**config.mk**
```make
export PLATFORM = ihp-sg13g2
export DESIGN_NAME = uart_rx
export DESIGN_NICKNAME = d
export VERILOG_FILES = /design/src/rtl/uart_pkg.sv /design/src/rtl/sync_2ff.sv /design/src/rtl/uart_rx.sv
export SDC_FILE = /design/constraint.sdc
export NUM_CORES = 1
export LEC_CHECK = 0
export BUFFER_PORTS_ARGS = -buffer_cell sg13g2_buf_4
export CAP_MARGIN = 20
export CELL_PAD_IN_SITES_DETAIL_PLACEMENT = 0
export CELL_PAD_IN_SITES_GLOBAL_PLACEMENT = 1
export CORE_ASPECT_RATIO = 0.6
export CORE_MARGIN = 20
export CORE_UTILIZATION = 52
export DETAILED_ROUTE_END_ITERATION = 6
export MAX_ROUTING_LAYER = Metal4
export PLACE_DENSITY = 0.87
export REMOVE_ABC_BUFFERS = 1
export SYNTH_ARGS = -nofsm -noshare
export SYNTH_HDL_FRONTEND = slang
export SYNTH_SLANG_ARGS = --single-unit
```
**constraint.sdc**
```tcl
create_clock -name clk -period 2 [get_ports clk]
set_input_delay 0.1 -clock clk [delete_from_list [all_inputs] [get_ports clk]]
set_output_delay 0.1 -clock clk [all_outputs]
set_load 0.01 [all_outputs]
```
**src/rtl/uart_pkg.sv**
```systemverilog
// Shared UART definitions: receiver/transmitter state encoding and default bit timing.
// 100 MHz core clock at 115200 baud gives the default clocks-per-bit.
package uart_pkg;

    typedef enum logic [1:0] {
        IDLE  = 2'd0,
        START = 2'd1,
        DATA  = 2'd2,
        STOP  = 2'd3
    } uart_state_e;

    localparam int unsigned CLKS_PER_BIT_DEFAULT = 868;

endpackage

```
**src/rtl/sync_2ff.sv**
```systemverilog
// Two-flop synchronizer for one asynchronous bit, reset to RST_VAL.
// Latency 2 clk cycles, no backpressure.
module sync_2ff #(
    parameter logic RST_VAL = 1'b1
) (
    input  logic clk,
    input  logic rst,
    input  logic d,
    output logic q
);

    logic meta_q, meta_d;
    logic sync_q, sync_d;

    always_comb begin
        meta_d = d;
        sync_d = meta_q;
    end

    always_ff @(posedge clk) begin
        if (rst) begin
            meta_q <= RST_VAL;
            sync_q <= RST_VAL;
        end else begin
            meta_q <= meta_d;
            sync_q <= sync_d;
        end
    end

    assign q = sync_q;

endmodule

```
**src/rtl/uart_rx.sv**
```systemverilog
// 8N1 UART receiver with mid-bit sampling; rx_done/frame_err pulse one cycle after the stop sample.
// Start edge to rx_done is ~9.5 bit-times plus synchronizer delay; no backpressure, outputs are fire-and-forget.
module uart_rx
    import uart_pkg::*;
#(
    parameter int unsigned CLKS_PER_BIT = CLKS_PER_BIT_DEFAULT
) (
    input  logic       clk,
    input  logic       rst,
    input  logic       rx,
    output logic [7:0] rx_data,
    output logic       rx_done,
    output logic       frame_err,
    output logic       busy
);

    localparam int unsigned CW = $clog2(CLKS_PER_BIT);
    localparam logic [CW-1:0] CNT_MAX = CW'(CLKS_PER_BIT - 1);
    localparam logic [CW-1:0] CNT_MID = CW'((CLKS_PER_BIT - 1) / 2);

    logic rx_s;

    uart_state_e   state_q, state_d;
    logic [CW-1:0] cnt_q, cnt_d;
    logic [2:0]    idx_q, idx_d;
    logic [7:0]    shift_q, shift_d;
    logic [7:0]    data_q, data_d;
    logic          done_q, done_d;
    logic          ferr_q, ferr_d;
    logic          busy_q, busy_d;
    logic          hold_off_q, hold_off_d;
    logic [1:0]    sync_warm_q, sync_warm_d;

    sync_2ff #(.RST_VAL(1'b1)) u_sync (
        .clk (clk),
        .rst (rst),
        .d   (rx),
        .q   (rx_s)
    );

    // hold_off blocks new starts until the line is seen high; after reset the
    // synchronizer's preset 1s are not trusted until sync_warm has filled.
    always_comb begin
        state_d     = state_q;
        cnt_d       = cnt_q;
        idx_d       = idx_q;
        shift_d     = shift_q;
        data_d      = data_q;
        done_d      = 1'b0;
        ferr_d      = 1'b0;
        hold_off_d  = hold_off_q;
        sync_warm_d = {sync_warm_q[0], 1'b1};

        if (hold_off_q && rx_s && sync_warm_q[1]) begin
            hold_off_d = 1'b0;
        end

        case (state_q)
            IDLE: begin
                cnt_d = '0;
                if (!rx_s && !hold_off_q) begin
                    state_d = START;
                end
            end
            START: begin
                if (cnt_q == CNT_MID) begin
                    cnt_d = '0;
                    if (!rx_s) begin
                        idx_d   = 3'd0;
                        state_d = DATA;
                    end else begin
                        state_d = IDLE;
                    end
                end else begin
                    cnt_d = cnt_q + CW'(1);
                end
            end
            DATA: begin
                if (cnt_q == CNT_MAX) begin
                    cnt_d          = '0;
                    shift_d[idx_q] = rx_s;
                    if (idx_q == 3'd7) begin
                        state_d = STOP;
                    end else begin
                        idx_d = idx_q + 3'd1;
                    end
                end else begin
                    cnt_d = cnt_q + CW'(1);
                end
            end
            STOP: begin
                if (cnt_q == CNT_MAX) begin
                    cnt_d   = '0;
                    state_d = IDLE;
                    if (rx_s) begin
                        data_d = shift_q;
                        done_d = 1'b1;
                    end else begin
                        ferr_d     = 1'b1;
                        hold_off_d = 1'b1;
                    end
                end else begin
                    cnt_d = cnt_q + CW'(1);
                end
            end
            default: state_d = IDLE;
        endcase

        busy_d = (state_d != IDLE);
    end

    always_ff @(posedge clk) begin
        if (rst) begin
            state_q     <= IDLE;
            cnt_q       <= '0;
            idx_q       <= 3'd0;
            shift_q     <= 8'h00;
            data_q      <= 8'h00;
            done_q      <= 1'b0;
            ferr_q      <= 1'b0;
            busy_q      <= 1'b0;
            hold_off_q  <= 1'b1;
            sync_warm_q <= 2'b00;
        end else begin
            state_q     <= state_d;
            cnt_q       <= cnt_d;
            idx_q       <= idx_d;
            shift_q     <= shift_d;
            data_q      <= data_d;
            done_q      <= done_d;
            ferr_q      <= ferr_d;
            busy_q      <= busy_d;
            hold_off_q  <= hold_off_d;
            sync_warm_q <= sync_warm_d;
        end
    end

    assign rx_data   = data_q;
    assign rx_done   = done_q;
    assign frame_err = ferr_q;
    assign busy      = busy_q;

endmodule
```
Word-level counts from Yosys, hierarchy flattened
Cells that the tools add are included.
Word-level totals
  bits in registers: 39
  latch bits: 0
  bits in writable memories: 0
  bits in read-only memories: 0
  output and inout port bits: 11
  memories kept: 0
Operators by class
  add/sub/neg operators: 2
  $mul: 0
  divide/modulo/power cells: 0
  magnitude comparators: 2
  eq/ne operators: 10
  shift operators: 0
  muxes and demuxes: 25
  bitwise logic cells: 2
  reductions and logical operators: 14
Operator list (number)
  $pmux 10 s3: 1
  $mux 10: 2
  $mux 2: 6
  $mux 3: 4
  $add 10x1->10 const B: 1
  $eq 10x10->1 const B: 1
  $eq 10x9->1 const B: 1
  $bwmux 8: 1
  $mux 1: 8
  $ne 2x2->1 const B: 4
  $pmux 2 s4: 1
  $pmux 3 s2: 1
  $reduce_and 5->1: 1
  $eq 2x2->1 const B: 2
  $logic_and 1x1->1: 4
  $lt 3x4->1 const B: 1
  $reduce_bool 2->1: 2
  $add 3x1->3 const B: 1
  $demux 1 s3: 1
  $eq 3x3->1 const B: 1
  $ge 3x1->1 const B: 1
  $reduce_and 3->1: 1
  $reduce_or 3->1: 1
  $eq 2x1->1 const B: 1
  5 further kinds: 7

Longest topological paths before layout
Gate-level depths: netlist of the first run.
  depth in word-level cells: 6
  depth in mapped cells: 6

By module
A second synthesis of the first run with hierarchy kept.
Unflattened totals
  cells, all modules: 200
  area total of the unflattened synthesis: 3472.7 µm²
Modules (own cells, without submodules)
  uart_rx: times used 1, cells an instance 195, area each 3349.3 µm², sequential area each 1812.6 µm²
  sync_2ff: times used 1, cells an instance 5, area each 123.4 µm², sequential area each 98.0 µm²

Worst setup path after synthesis of the first run
No wires, ideal clock.
  kind: register to register
  start: register cnt_q[0]
  end: register shift_q[1]
  library setup time: 0.117 ns
  arrival: 1.013 ns
  setup slack: 0.870 ns
  cell stages (with the launch flop): 7
  period minus slack after synthesis: 1.130 ns
  path through: dfrbpq_1 -> nand2_1 -> nor4_2 -> buf_2 -> nand4_1 -> mux2_1 -> and2_1
Between the ends
  longest elaborated chain between the ends: 2
Ends and longest elaborated chain
  start, declared: line uart_rx.sv:24  | logic [CW-1:0] cnt_q, cnt_d;
  start signal, assigned: line uart_rx.sv:126  | cnt_q <= cnt_d;
  $eq 10x10->1: line uart_rx.sv:79  | if (cnt_q == CNT_MAX) begin
  $reduce_and 2->1 (no line)
  end signal, assigned: line uart_rx.sv:128  | shift_q <= shift_d;
  end, declared: line uart_rx.sv:26  | logic [7:0] shift_q, shift_d;
Every way passes these cells.
A chain may end at the register's enable or synchronous reset.

Worst setup path in the final report of the first run
  start: register cnt_q[0]
  end: register data_q[6] (netlist: rx_data[6])
Between the ends
  longest elaborated chain between the ends: 2
Ends and longest elaborated chain
  $eq 10x10->1: line uart_rx.sv:92  | if (cnt_q == CNT_MAX) begin
  $reduce_and 3->1 (no line)
  end signal, assigned: line uart_rx.sv:129  | data_q <= data_d;
  end, declared: line uart_rx.sv:27  | logic [7:0] data_q, data_d;
Every way passes these cells.

==> impl_metrics.json, run 1 <==
{
  "clkPwrFrac": 0.236,
  "ys_top_cells_by_count": "39 x dfrbpq_1, 21 x nor2_1, 19 x and2_1, 18 x mux2_1, 10 x nand4_1",
  "routed_via_density": 5.61,
  "grt_pass1_vias": 1508,
  "cp-start-kind": "flop",
  "finalSetupViolCount": 0,
  "yosysUniqueCellTypes": 30,
  "grt.busiest_layer": "Metal2",
  "overflow": 0,
  "path_class": "reg -> reg",
  "drtIter0Drc": 111,
  "synthToLayoutAreaGrowth_pct": 17.5,
  "seqPwrFrac": 0.747,
  "cts.htree.levels": 3,
  "fmax_mhz": 614,
  "cp.required_ns": 2.11,
  "die-area_um2": 14800,
  "cts_setup_buffers": 0,
  "grt_pass1_wl_mm": 8.94,
  "use_metal4": 0.00157,
  "yosysTopAreaCellShare": 0.561,
  "power.internal_uw": 1230,
  "synth_most_common_cell": "dfrbpq_1",
  "netlist_area_um2": 3410,
  "yosysSeqAreaShare": 0.561,
  "rsz0062_at_grt": "false",
  "initial_core_util": 0.577,
  "vias": 1358,
  "dpl_cell_area_um2": 3870,
  "cts_made_buffers": 9,
  "grt_max_degree": 9,
  "report.final.hold_viol_count": 0,
  "fp-row-count": 15,
  "insertion_delay_ns": 0.23,
  "syn_inst": 178,
  "drt_first_pass_iters": 4,
  "tns_ns": 0,
  "slew_headroom": 0.852,
  "pwr-share-comb": 0.017,
  "postRouteAntennaNets": 0,
  "design.portCount": 14,
  "drc": 0,
  "cts.sinks": 39,
  "fin_area_um2": 4000,
  "leakage_uw": 0.138,
  "drv_fanout": 0,
  "fin_crit_sh": 0.814,
  "layout.nets": 246,
  "power.density_nw_per_um2": 353,
  "tightest_slew_ns": 0.372,
  "path_max_fanout": 7,
  "ys_seq_elements": 39,
  "wl_per_cell_um": 22.1,
  "maxCapViolCount": 0,
  "finalWirelength_mm": 5.35,
  "place_hpwl_mm": 4.24,
  "coreArea_um2": 5910,
  "period_needed_ns": 1.63,
  "end_kind": "flop",
  "yosys_most_used_dff": "dfrbpq_1",
  "metal3_usage": 0.0971,
  "yosys_warnings": 1,
  "hp-class": "in -> reg",
  "syn_avg_cell_area_um2": 19.1,
  "tritoncts": "built",
  "slew_violations": 0,
  "use_metal2": 0.121,
  "gr-usage-all-layers": 0.0757,
  "finClkSkew_ns": 0.00724,
  "outcome": "completed",
  "yosys.area.top_type": "dfrbpq_1",
  "drive_gt1_frac": 0.107,
  "die_w_um": 145,
  "yosys-top-cells-area": "dfrbpq_1 56%, mux2_1 9.6%, and2_1 5.1%",
  "antenna_found_initial": 0,
  "fp.dieH_um": 103,
  "n_antenna_cell": 0,
  "port_buffers": 13,
  "root_buffer": "buf_4",
  "peakVddDrop_v": 0.00227,
  "p_sw_uw": 187,
  "hold_buffers": 0,
  "path_clk_slew_ns": 0.04,
  "p_sw_frac": 0.132,
  "n_tap_cell": 0,
  "worstPathArrival_ns": 1.74,
  "clockBufferDepth": 2,
  "routabilityCongestion": 0.600,
  "cts_resized": 0
}
-- cell families after synthesis --
kind of cell	count (synthesis)	synth area share
buffers and inverters	15	0.0383
flip-flops	39	0.561
multiplexers	18	0.0958
other	1	0.00213
AO/OA/AOI/OAI	14	0.0436
AND/OR/NAND/NOR	83	0.225
XOR/XNOR	8	0.0341
-- metrics by stage --
stage	utilization	hold slack [ns]	power (µW)	setup WS, ns	instances
after global routing	0.678	0.0251	1460	0.235	242
final	0.678	0.0344	1410	0.372	242
after CTS	0.678	0.0327	1420	0.393	242
after global placement	0.655	0.258	1090	0.503	232
after floorplan	-	0.153	1080	0.357	208
after detailed placement	0.655	0.258	1090	0.427	232
-- state kept, by name, summed over array words and instances (netlist names) --
name	count
u_sync.meta_q	1
state_q	2
busy	1
rx_done	1
hold_off_q	1
idx_q	3
frame_err	1
cnt_q	10
shift_q	8
rx_data	8
sync_warm_q	2
u_sync.q	1
-- worst paths after layout --
| kind | startpoint | endpoint | slack, ns | depth (start not counted) |
|---|---|---|---|---|
| setup / recovery | cnt_q[0] | rx_data[6] | 0.37 | 6 |
| setup reg to reg | cnt_q[0] | rx_data[6] | 0.37 | 6 |
| hold reg to reg | sync_warm_q[0] | sync_warm_q[1] | 0.27 | 1 |
| hold / removal | rst | frame_err | 0.03 | 2 |
-- cell usage in the layout (no fill, tap or decap) --
master / count
a21o_1: 2
a21oi_1: 5
a221oi_1: 2
a22oi_1: 2
and2_1: 19
and3_1: 2
and4_1: 1
buf_1: 10
buf_2: 1
buf_4: 22
dfrbpq_1: 39
inv_1: 7
inv_4: 1
mux2_1: 18
nand2_1: 7
nand2b_1: 4
nand3_1: 4
nand3b_1: 2
nand4_1: 10
nor2_1: 21
nor2b_1: 3
nor3_1: 5
nor4_1: 1
nor4_2: 2
o21ai_1: 3
or2_1: 2
tiehi: 39
xnor2_1: 4
xor2_1: 4
-- per-layer routing --
| metal | routed length (µm) | vias up |
|---|---|---|
| Metal2 | 2370 | 593 |
| Metal3 | 2810 | 36 |
| Metal4 | 166 | 0 |
| Metal1 | - | 729 |
| Metal5 | 0 | - |
-- final cells by class --
class,count,area (µm²)
Tie cell,39,283
Clock buffer,9,131
Inverter,7,43.5
Sequential cell,39,1910
Clock inverter,1,5.44
Timing Repair Buffer,24,270
Fill cell,283,1900
Multi-Input combinational cell,123,1360
-- worst max-delay path: stages, from the launching register on --
cell,delay (ns)
dfrbpq_1,0.23
nand2_1,0.12
nor4_2,0.29
nand4_1,0.41
buf_2,0.21
mux2_1,0.15
and2_1,0.09
-- power by group through the flow --
stage          logic, µW  clock network [µW]  registers [µW]
6_report            24.4                 333            1060
5_1_grt             27.9                 375            1050
4_1_cts             23.2                 345            1050
3_5_place_dp        23.2                   0            1070
3_3_place_gp        22.6                   0            1070
2_1_floorplan       13.2                   0            1070
No activity file was read; power rests on OpenSTA's default activity.
==> run 2, diff against run 1 <==
--- a/config.mk
+++ b/config.mk
@@ -11,10 +11,10 @@
 export CELL_PAD_IN_SITES_GLOBAL_PLACEMENT = 1
 export CORE_ASPECT_RATIO = 0.6
 export CORE_MARGIN = 20
-export CORE_UTILIZATION = 52
+export CORE_UTILIZATION = 49
 export DETAILED_ROUTE_END_ITERATION = 6
 export MAX_ROUTING_LAYER = Metal4
-export PLACE_DENSITY = 0.87
+export PLACE_DENSITY = 0.82
 export REMOVE_ABC_BUFFERS = 1
 export SYNTH_ARGS = -nofsm -noshare
 export SYNTH_HDL_FRONTEND = slang
==> constraint.sdc (replaced) <==
create_clock -name clk -period 1.7 [get_ports clk]
set_input_delay 0.085 -clock clk [delete_from_list [all_inputs] [get_ports clk]]
set_output_delay 0.085 -clock clk [all_outputs]
set_load 0.01 [all_outputs]
==> impl_metrics.json, run 2 (synthesis gave the netlist of run 1 again) <==
{
  "antenna_found_initial": 0,
  "postRouteAntennaNets": 0,
  "tns_ns": 0,
  "fp.dieH_um": 105,
  "n_antenna_cell": 0,
  "root_buffer": "buf_4",
  "synthToLayoutAreaGrowth_pct": 17.9,
  "path_clk_slew_ns": 0.04,
  "wl_per_cell_um": 22.0,
  "fin_crit_sh": 0.852,
  "worst-path-buf-inv": 1,
  "power.density_nw_per_um2": 415,
  "mostFrequentLayoutCells": "39 x dfrbpq_1, 39 x tiehi, 22 x buf_4",
  "cp.required_ns": 1.82,
  "drc": 0,
  "fillers": 348,
  "place_ws_ns": 0.289,
  "die_w_um": 148,
  "timing.critical_path.cells": "nand2_1 > nor4_2 > buf_1 > nand4_1 > mux2_1 > and2_1",
  "maxCapViolCount": 0,
  "holdPathStages": 2,
  "largest_reg_flops": 10,
  "gr-usage-all-layers": 0.0727,
  "drt_first_pass_iters": 4,
  "reg2reg_depth": 6,
  "slew_violations": 0,
  "finalSetupViolCount": 0,
  "rsz0062_at_grt": "false",
  "insertion_delay_ns": 0.23,
  "top_register": "cnt_q",
  "vias": 1316,
  "final_cells": 243,
  "multi_input_area_um2": 1360,
  "routabilityCongestion": 0.594,
  "dp_cells": 232,
  "tritoncts": "built",
  "place_hpwl_mm": 4.27,
  "path_class": "reg -> reg",
  "clockBufferDepth": 2,
  "cp-start-kind": "flop",
  "overflow": 0,
  "n_tap_cell": 0,
  "path_max_fanout": 8,
  "drv_fanout": 0,
  "drive_gt1_frac": 0.103,
  "design.portCount": 14,
  "layout.area.seq_um2": 1910,
  "cp.depth": 6,
  "fmax_mhz": 690,
  "grt_pass1_vias": 1413,
  "fin_ws_ns": 0.252,
  "leakage_uw": 0.168,
  "cts_made_buffers": 9,
  "period_needed_ns": 1.45,
  "outcome": "completed",
  "finalWirelength_mm": 5.36,
  "grt_max_degree": 9,
  "critPathSlowestCell": "nor4_2",
  "end_kind": "flop",
  "coreArea_um2": 6470,
  "fp-row-count": 16,
  "hp-class": "in -> reg",
  "path_delay_family": "simple AND/OR/NAND/NOR gates",
  "cts.htree.levels": 3,
  "routed_via_density": 5.42,
  "worstPathArrival_ns": 1.56,
  "report.final.hold_viol_count": 0,
  "port_buffers": 13,
  "drtIter0Drc": 61,
  "slew_headroom": 0.866,
  "tightest_slew_ns": 0.335,
  "grt_pass1_wl_mm": 8.74,
  "initial_core_util": 0.526,
  "cts.sinks": 39,
  "layout.nets": 247,
  "die-area_um2": 15400,
  "slowest_delay_ns": 0.28,
  "peakVddDrop_v": 0.00329,
  "finClkSkew_ns": 0.00483
}
[run 2: cell types whose count changed in the layout (fill, tap and decap cells not counted), sizes merged]
cell	delta
dlygate4sd3	+1
[run 2: through the flow]
step                cell area, µm²   util  hold WS, ns  power, µW
floorplan                     3600      -        0.138       1270
global placement              3860  0.597        0.244       1280
detailed placement            3860  0.597        0.247       1280
CTS                           4000  0.618      0.00105       1680
global route                  4020  0.621       0.0206       1720
finish                        4020  0.621       0.0411       1670
[run 2: final timing paths]
path	start	endpoint	slack, ns
max	cnt_q[0]	shift_q[7]	0.25
min	rx	u_sync.meta_q	0.04
max reg2reg	cnt_q[0]	shift_q[7]	0.25
min reg2reg	sync_warm_q[0]	sync_warm_q[1]	0.27
[run 2: final cells by class]
type / instances / area share
Timing Repair Buffer: 25 / 0.0709
Clock buffer: 9 / 0.0325
Inverter: 7 / 0.0108
Clock inverter: 1 / 0.00136
Sequential cell: 39 / 0.476
Tie cell: 39 / 0.0705
Multi-Input combinational cell: 123 / 0.338
[run 2: repair_timing]
action                    4_1_cts  5_1_grt
gates resized for setup         0        0
setup buffers                   0        0
hold endpoints to repair        0        1
hold buffers                    0        1
[run 2: report_power, final]
part           total [µW]  internal [µW]  switching [µW]
combinational        30.5           8.65            21.8
sequential           1240           1240            2.46
clock                 393            195             198
total                1670           1440             222
[run 2: layer usage]
layer   track usage  wire, µm  vias to the layer above
Metal5            -         0                        -
Metal4            0        54                        0
Metal3       0.0914      2660                       17
Metal2        0.120      2640                      563
Metal1            -         -                      736
==> run 3, diff against run 2 <==
--- a/config.mk
+++ b/config.mk
@@ -10,9 +10,10 @@
 export CELL_PAD_IN_SITES_DETAIL_PLACEMENT = 0
 export CELL_PAD_IN_SITES_GLOBAL_PLACEMENT = 1
 export CORE_ASPECT_RATIO = 0.6
-export CORE_MARGIN = 20
+export CORE_MARGIN = 30
 export CORE_UTILIZATION = 49
 export DETAILED_ROUTE_END_ITERATION = 6
+export HOLD_SLACK_MARGIN = 0.03
 export MAX_ROUTING_LAYER = Metal4
 export PLACE_DENSITY = 0.82
 export REMOVE_ABC_BUFFERS = 1
==> impl_metrics.json, run 3 (synthesis gave the netlist of run 1 again) <==
{
  "r2r-start": "cnt_q[0]",
  "cts.sinks": 39,
  "p_sw_frac": 0.133,
  "period_needed_ns": 1.42,
  "holdPathStages": 1,
  "grt_pass1_wl_mm": 8.67,
  "rsz0062_at_grt": "false",
  "maxCapViolCount": 0,
  "leakage_uw": 0.195,
  "largest_reg_flops": 10,
  "place_hpwl_mm": 4.06,
  "root_buffer": "buf_4",
  "final_cells": 244,
  "drv_fanout": 0,
  "design.portCount": 14,
  "die_w_um": 168,
  "clockBufferDepth": 2,
  "wl_per_cell_um": 21.6,
  "dp_cells": 232,
  "fmax_mhz": 703,
  "drive_gt1_frac": 0.102,
  "fin_util": 0.586,
  "hp-class": "reg -> reg",
  "rr_endpoint": "shift_q[7]",
  "top_register": "cnt_q",
  "reg2reg_depth": 6,
  "routabilityCongestion": 0.592,
  "n_tap_cell": 0,
  "critPathSlowestCell": "nor4_2",
  "initial_core_util": 0.495,
  "finClkSkew_ns": 0.00595,
  "cts.htree.levels": 3,
  "port_buffers": 13,
  "peakVddDrop_v": 0.00230,
  "insertion_delay_ns": 0.23,
  "end_kind": "flop",
  "drc": 0,
  "slew_violations": 0,
  "finalSetupViolCount": 0,
  "dpl_cell_area_um2": 3860,
  "synthToLayoutAreaGrowth_pct": 18.4,
  "routed_via_density": 5.41,
  "power.density_nw_per_um2": 413,
  "tightest_slew_ns": 0.373,
  "cts_resized": 0,
  "cts_setup_buffers": 0,
  "outcome": "completed",
  "vias": 1319,
  "finalWirelength_mm": 5.27,
  "cp-start-kind": "flop",
  "pwr-share-comb": 0.019,
  "seqPwrFrac": 0.745,
  "clkPwrFrac": 0.236,
  "r2r_setup_slack_ns": 0.28,
  "drtIter0Drc": 45,
  "gr-usage-all-layers": 0.0521,
  "path_max_fanout": 8,
  "path_clk_slew_ns": 0.04,
  "coreArea_um2": 6880,
  "layout.nets": 248,
  "drt_first_pass_iters": 4,
  "antenna_found_initial": 0,
  "fp-row-count": 17,
  "tns_ns": 0,
  "p_sw_uw": 222,
  "tritoncts": "built",
  "holdPathEnd": "sync_warm_q[1]",
  "fin_area_um2": 4030,
  "slew_headroom": 0.851,
  "overflow": 0,
  "worstPathArrival_ns": 1.53,
  "slowest_delay_ns": 0.29,
  "report.final.hold_viol_count": 0,
  "mostFrequentLayoutCells": "39 x dfrbpq_1, 39 x tiehi, 22 x buf_4",
  "hp-start": "sync_warm_q[0]",
  "fp.dieH_um": 125,
  "grt_max_degree": 9,
  "die-area_um2": 20900,
  "n_antenna_cell": 0,
  "cp.required_ns": 1.81,
  "postRouteAntennaNets": 0,
  "timing.critical_path.cells": "nand2_1 > nor4_2 > buf_1 > nand4_1 > mux2_1 > and2_1",
  "power.internal_uw": 1440,
  "hold_buffers": 2,
  "cts_made_buffers": 9,
  "path_class": "reg -> reg",
  "grt_pass1_vias": 1456,
  "fin_crit_sh": 0.836,
  "holdWs_ns": 0.269
}
## run 3: cell type report
cell class / instances / area (µm²)
Fill cell: 373 / 2840
Tie cell: 39 / 283
Clock buffer: 9 / 131
Sequential cell: 39 / 1910
Inverter: 7 / 43.5
Clock inverter: 1 / 5.44
Multi-Input combinational cell: 123 / 1360
Timing Repair Buffer: 26 / 301
## run 3: how the worst max path moves through the flow
stage / start / slack (ns) / endpoint / depth (start not counted)
floorplan: cnt_q[5] / 0.06 / rx_data[0] / 5
global placement: cnt_q[0] / 0.36 / shift_q[4] / 6
detailed placement: cnt_q[0] / 0.32 / shift_q[3] / 6
CTS: cnt_q[0] / 0.30 / shift_q[3] / 6
global route: cnt_q[0] / 0.16 / shift_q[3] / 6
finish: cnt_q[0] / 0.28 / shift_q[7] / 6
## run 3: stage by stage
stage	power, µW	setup WS [ns]
after floorplan	1270	0.0573
after global placement	1280	0.356
after detailed placement	1280	0.316
after CTS	1680	0.304
after global routing	1720	0.156
final	1670	0.278
## run 3: power by group through the flow
stage,combinational [µW],clock [µW],sequential (µW)
detailed placement,26.8,0,1260
floorplan,15.5,0,1260
CTS,29.7,411,1240
global placement,26.4,0,1260
global route,35.5,447,1240
finish,31.0,394,1240
## run 3: worst max-delay path: cells and delay by family, from the launching register on
family	cells	cell delay, ns
simple gates	4	0.68
buf+inv	1	0.23
mux	1	0.18
flops	1	0.23
## run 3: layer usage
layer	track usage	vias to the layer above	wire (µm)
Metal1	-	736	-
Metal5	-	-	0
Metal4	0	0	36
Metal2	0.0829	579	2580
Metal3	0.0687	4	2660
